===== src/rtl/ofmap_collector.sv =====
// Output-stage collector: sums row-end PE results per output index, then drains the ofmap.
// Define SPIKE_OUT_EN to emit a thresholded spike bit instead of the raw sum.
module ofmap_collector #(
  parameter int WIDTH_PKT  = 32,
  parameter int WIDTH_DATA = 13,
  parameter int NUM_ROWS   = 5,
  parameter int DEPTH_R    = 21,
  parameter int THRESHOLD  = 16
) (
  input  logic                  clk,
  input  logic                  rst,
  input  logic [WIDTH_PKT-1:0]  pkt_in,
  input  logic                  pkt_valid,
  output logic                  pkt_ready,
  output logic [WIDTH_DATA+2:0] out_data,
  output logic [4:0]            out_idx,
  output logic                  out_valid,
  input  logic                  out_ready,
  output logic                  frame_done,
  output logic                  pkt_err
);

  localparam int AccW  = WIDTH_DATA + 3;
  localparam int Total = NUM_ROWS * DEPTH_R;
  localparam int TotW  = $clog2(Total + 1);

  typedef enum logic {StCollect, StDrain} state_e;

  state_e          state_q, state_d;
  logic            run_q;
  logic [AccW-1:0] acc_q [DEPTH_R];
  logic [AccW-1:0] acc_d [DEPTH_R];
  // One bit wider than an index so a row that has filled all 32 slots still reads as full.
  logic [5:0]      wptr_q [NUM_ROWS];
  logic [5:0]      wptr_d [NUM_ROWS];
  logic [TotW-1:0] total_q, total_d;
  logic [4:0]      idx_q, idx_d;
  logic            frame_done_q, frame_done_d;
  logic            pkt_err_q, pkt_err_d;

  logic [2:0]            pkt_type;
  logic [4:0]            src_y;
  logic [WIDTH_DATA-1:0] pkt_data;
  logic                  row_ok;
  logic [5:0]            cur_wptr;
  logic                  pkt_ok;
  logic [AccW-1:0]       drain_acc;

  assign pkt_type = pkt_in[WIDTH_PKT-1 -: 3];
  assign src_y    = pkt_in[20:16];
  assign pkt_data = pkt_in[WIDTH_DATA-1:0];

  always_comb begin
    row_ok   = 1'b0;
    cur_wptr = '0;
    for (int r = 0; r < NUM_ROWS; r++) begin
      if (src_y == 5'(r)) begin
        row_ok   = 1'b1;
        cur_wptr = wptr_q[r];
      end
    end
    pkt_ok = (pkt_type == 3'b011) && row_ok && (cur_wptr < 6'(DEPTH_R));
  end

  always_comb begin
    drain_acc = '0;
    for (int i = 0; i < DEPTH_R; i++) begin
      if (idx_q == 5'(i)) drain_acc = acc_q[i];
    end
  end

  always_comb begin
    state_d      = state_q;
    acc_d        = acc_q;
    wptr_d       = wptr_q;
    total_d      = total_q;
    idx_d        = idx_q;
    frame_done_d = 1'b0;
    pkt_err_d    = 1'b0;
    pkt_ready    = 1'b0;
    out_valid    = 1'b0;
    unique case (state_q)
      StCollect: begin
        pkt_ready = run_q;
        if (pkt_valid && run_q) begin
          if (pkt_ok) begin
            for (int i = 0; i < DEPTH_R; i++) begin
              if (cur_wptr == 6'(i)) acc_d[i] = acc_q[i] + AccW'(pkt_data);
            end
            for (int r = 0; r < NUM_ROWS; r++) begin
              if (src_y == 5'(r)) wptr_d[r] = wptr_q[r] + 6'd1;
            end
            total_d = total_q + TotW'(1);
            if (total_q == TotW'(Total - 1)) begin
              state_d = StDrain;
              idx_d   = '0;
            end
          end else begin
            pkt_err_d = 1'b1;
          end
        end
      end
      StDrain: begin
        out_valid = 1'b1;
        if (out_ready) begin
          if (idx_q == 5'(DEPTH_R - 1)) begin
            for (int i = 0; i < DEPTH_R; i++) acc_d[i] = '0;
            for (int r = 0; r < NUM_ROWS; r++) wptr_d[r] = '0;
            total_d      = '0;
            idx_d        = '0;
            frame_done_d = 1'b1;
            state_d      = StCollect;
          end else begin
            idx_d = idx_q + 5'd1;
          end
        end
      end
    endcase
  end

`ifdef SPIKE_OUT_EN
  assign out_data = out_valid ? {{(AccW-1){1'b0}}, (drain_acc >= AccW'(THRESHOLD))} : '0;
`else
  assign out_data = out_valid ? drain_acc : '0;
`endif
  assign out_idx    = idx_q;
  assign frame_done = frame_done_q;
  assign pkt_err    = pkt_err_q;

  always_ff @(posedge clk) begin
    if (rst) begin
      state_q      <= StCollect;
      run_q        <= 1'b0;
      for (int i = 0; i < DEPTH_R; i++) acc_q[i] <= '0;
      for (int r = 0; r < NUM_ROWS; r++) wptr_q[r] <= '0;
      total_q      <= '0;
      idx_q        <= '0;
      frame_done_q <= 1'b0;
      pkt_err_q    <= 1'b0;
    end else begin
      state_q      <= state_d;
      run_q        <= 1'b1;
      for (int i = 0; i < DEPTH_R; i++) acc_q[i] <= acc_d[i];
      for (int r = 0; r < NUM_ROWS; r++) wptr_q[r] <= wptr_d[r];
      total_q      <= total_d;
      idx_q        <= idx_d;
      frame_done_q <= frame_done_d;
      pkt_err_q    <= pkt_err_d;
    end
  end

endmodule


===== config.mk =====
export PLATFORM = asap7
export DESIGN_NAME = ofmap_collector
export DESIGN_NICKNAME = d
export VERILOG_FILES = /design/src/rtl/ofmap_collector.sv
export SDC_FILE = /design/constraint.sdc
export NUM_CORES = 2
export LEC_CHECK = 0
export ABC_AREA = 0
export BUFFER_PORTS_ARGS = -buffer_cell BUFx2_ASAP7_75t_R
export CAP_MARGIN = 20
export CORE_ASPECT_RATIO = 0.8
export CORE_MARGIN = 1
export CORE_UTILIZATION = 60
export CORNER = WC
export CTS_BUF_LIST = BUFx8_ASAP7_75t_R
export CTS_CLUSTER_DIAMETER = 30
export DETAILED_ROUTE_END_ITERATION = 16
export HOLD_SLACK_MARGIN = 15.0
export PLACE_DENSITY_LB_ADDON = 0.3
export RECOVER_POWER = 50
export SLEW_MARGIN = 20
export SYNTH_ARGS = -nofsm -noshare
export SYNTH_HDL_FRONTEND = slang
export SYNTH_SLANG_ARGS = --single-unit

===== constraint.sdc =====
# times in ps, capacitances in fF
create_clock -name clk -period 2990 [get_ports clk]
set_input_delay 897 -clock clk [delete_from_list [all_inputs] [get_ports clk]]
set_output_delay 897 -clock clk [all_outputs]
set_load 2 [all_outputs]

==> out/results.ini <==
[flow_run]
drv_cap = 0

[worst_setup_path]
cp-end-kind = output pin
required_ps = 2093
cp.arrival_ps = 970
cp-start-kind = register
critical_path_class = register to output pin
path_max_fanout = 23

[synth]
yosys_warnings = 1
synth.ff_latch_count = 382
synth.avg_cell_area_um2 = 0.1225
ys_types = 41
netlist_area_um2 = 465.5
netlist.area_leader.share_pct = 23.93
synth_cells = 3800
synthArstFlopShare_pct = 0
yosysSeqAreaShare_pct = 23.93
synth_nets = 3933
synth.top_cells.by_count = INVx1 (417), DFFHQNx1 (382), BUFx2 (307)
synth-main-ff-cell = DFFHQNx1
yosys.area.top_type = DFFHQNx1
synth_area_leaders = DFFHQNx1 (24%), MAJx2 (5.3%), XNOR2x2 (5.1%)
yosysMostFrequentCell = INVx1

[die]
fp-row-count = 91
start_util_pct = 60.92
die-area_um2 = 892.0
die_h_um = 26.91
ios = 61
coreArea_um2 = 764.2
die_w_um = 33.14

[sta]
drv_slew = 262
hold_viol_final = 0
fin_hold_ws_ps = 83.35
slew_headroom_pct = -79.70
clock_skew_ps = 10.12
setup_viol = 0
timing.setup.tns_ps = 0
timing.final.crit_share_pct = 62.44
min_period_ps = 1867
fmax_mhz = 535.6
rsz0062_at_grt = false
worst_pin_slew_ps = 575.0

[placement]
routabilityCongestion = 0.6296
placed_area_um2 = 457.9
port_buffers = 49
hpwl_mm = 9.422

[cells_and_area]
drive_above_1_share_pct = 33.97
syn_to_final_growth_pct = 1.137
num-nets-final = 3777
antenna_cells = 0
final_util_pct = 61.61
postLayoutCellArea_um2 = 470.8

[cts]
cts-root-buf = BUFx8
cts_tree = done
postCtsSetupRepairBufs = 0
clkTransAtPathRegs_ps = 24
h-tree-depth = 2
clkLatencyLatePin_ps = 134
numClockSinks = 382
ctsHoldBuffers = 0
postCtsResizedCells = 0
cts_buffers = 49
cts.path.max_buffers = 3

[power_and_ir_drop]
p_total_mw = 0.2603
powerDensity_mw_per_mm2 = 552.8
p_leak_nw = 6253
ir_drop_v = 0.0004070

[detailed_routing]
routedWlPerCell_um = 3.397
firstDrtPassIters = 5
via_count = 37664
drcViolationCount = 0
drt_iter0_drc = 1056
drt-total-wl_mm = 13.28
vias_per_cell = 9.630
postRouteAntennaNets = 0

[global_route]
grt_pass1_vias = 31752
grt_max_degree = 72
grt_pass1_wl_mm = 18.99
overflow = 0
grt_use_total_pct = 17.13

[min_path]
hold_path_class = register to register

[outcome]
status = finished with violations
violations = max-slew violations

-- placed cells by master, fill, tap and decap left out, types with 23 or more instances in the layout --
| cell type | count |
|---|---|
| OAI22x1 | 120 |
| OA22x2 | 90 |
| AOI21x1 | 87 |
| DFFHQNx1 | 382 |
| XNOR2x2 | 149 |
| NOR2x1 | 131 |
| BUFx8 | 67 |
| AOI211x1 | 23 |
| AO22x1 | 29 |
| AND5x1 | 37 |
| OR5x1 | 36 |
| AND2x2 | 240 |
| NAND2x1 | 210 |
| OA211x2 | 86 |
| OAI21x1 | 63 |
| AO21x1 | 165 |
| OR4x1 | 65 |
| AND4x1 | 91 |
| BUFx2 | 78 |
| AO221x1 | 78 |
| OA21x2 | 159 |
| FAx1 | 97 |
| NOR3x1 | 45 |
| AND3x1 | 153 |
| MAJx2 | 189 |
| AO32x1 | 43 |
| OR3x1 | 132 |
| INVx1 | 423 |
| OR2x2 | 63 |
| XOR2x2 | 25 |
-- path summary, 6_finish.rpt --
| kind | to | start | cells after the start | slack [ps] |
|---|---|---|---|---|
| worst max register to register | acc_q[266] | state_q | 7 | 1764 |
| worst min register to register | acc_q[14] | acc_q[14] | 1 | 83 |
| worst min-delay path | acc_q[14] | acc_q[14] | 1 | 83 |
| worst max-delay path | out_data[11] | state_q | 5 | 1123 |
-- state kept, by name, indices dropped and copies added (netlist names) --
signal / flops
pkt_err: 1
acc_q: 336
run_q: 1
frame_done: 1
total_q: 7
wptr_q: 30
out_idx: 5
state_q: 1
-- cell families (layout without fill, tap and decap cells) --
kind of cell | Yosys count | after routing | synth area share [%]
AO/OA/AOI/OAI | 1009 | 1009 | 26.87
XOR/XNOR | 174 | 174 | 5.994
adder cells (fa/ha/maj) | 286 | 286 | 9.580
buffers and inverters | 731 | 614 | 8.863
flip-flops | 382 | 382 | 23.93
AND/OR/NAND/NOR | 1218 | 1218 | 24.76
-- routing by layer --
layer	global-route usage, %	wire (µm)
M3	31.26	5831
M4	8.816	2836
M6	0.3302	54
M7	0	0
M5	2.341	255
M2	41.63	4304
-- power breakdown --
part | total, mW | leakage, nW | internal (mW) | switching (mW)
logic | 0.0313 | 5060 | 0.00911 | 0.0171
clock network | 0.108 | 232 | 0.0602 | 0.0475
registers | 0.121 | 956 | 0.120 | 0.000375
total | 0.260 | 6250 | 0.189 | 0.0650
-- layout make-up --
type / count / area [µm²]
multi-input combinational: 2687 / 312.9
timing repair buffer: 107 / 8.573
tap: 228 / 6.648
sequential: 382 / 111.4
clock buffer: 67 / 11.72
clock inverter: 23 / 1.137
fill: 3922 / 293.4
inverter: 417 / 18.49
-- per-stage QoR --
stage | cells | setup slack, ps
finish | 3911 | 1123
floorplan | 3800 | 1174
detailed placement | 3817 | 1005
global route | 3911 | 1104
CTS | 3907 | 1148
global placement | 3817 | 1015
-- worst max-delay path, cell delays in order, from the launching register on --
cell	delay [ps]
DFFHQNx1	255
INVx1	231
NAND3x1	183
OR2x2	77
OAI22x1	28
BUFx2	50
Power figures use the tool's default switching activity.
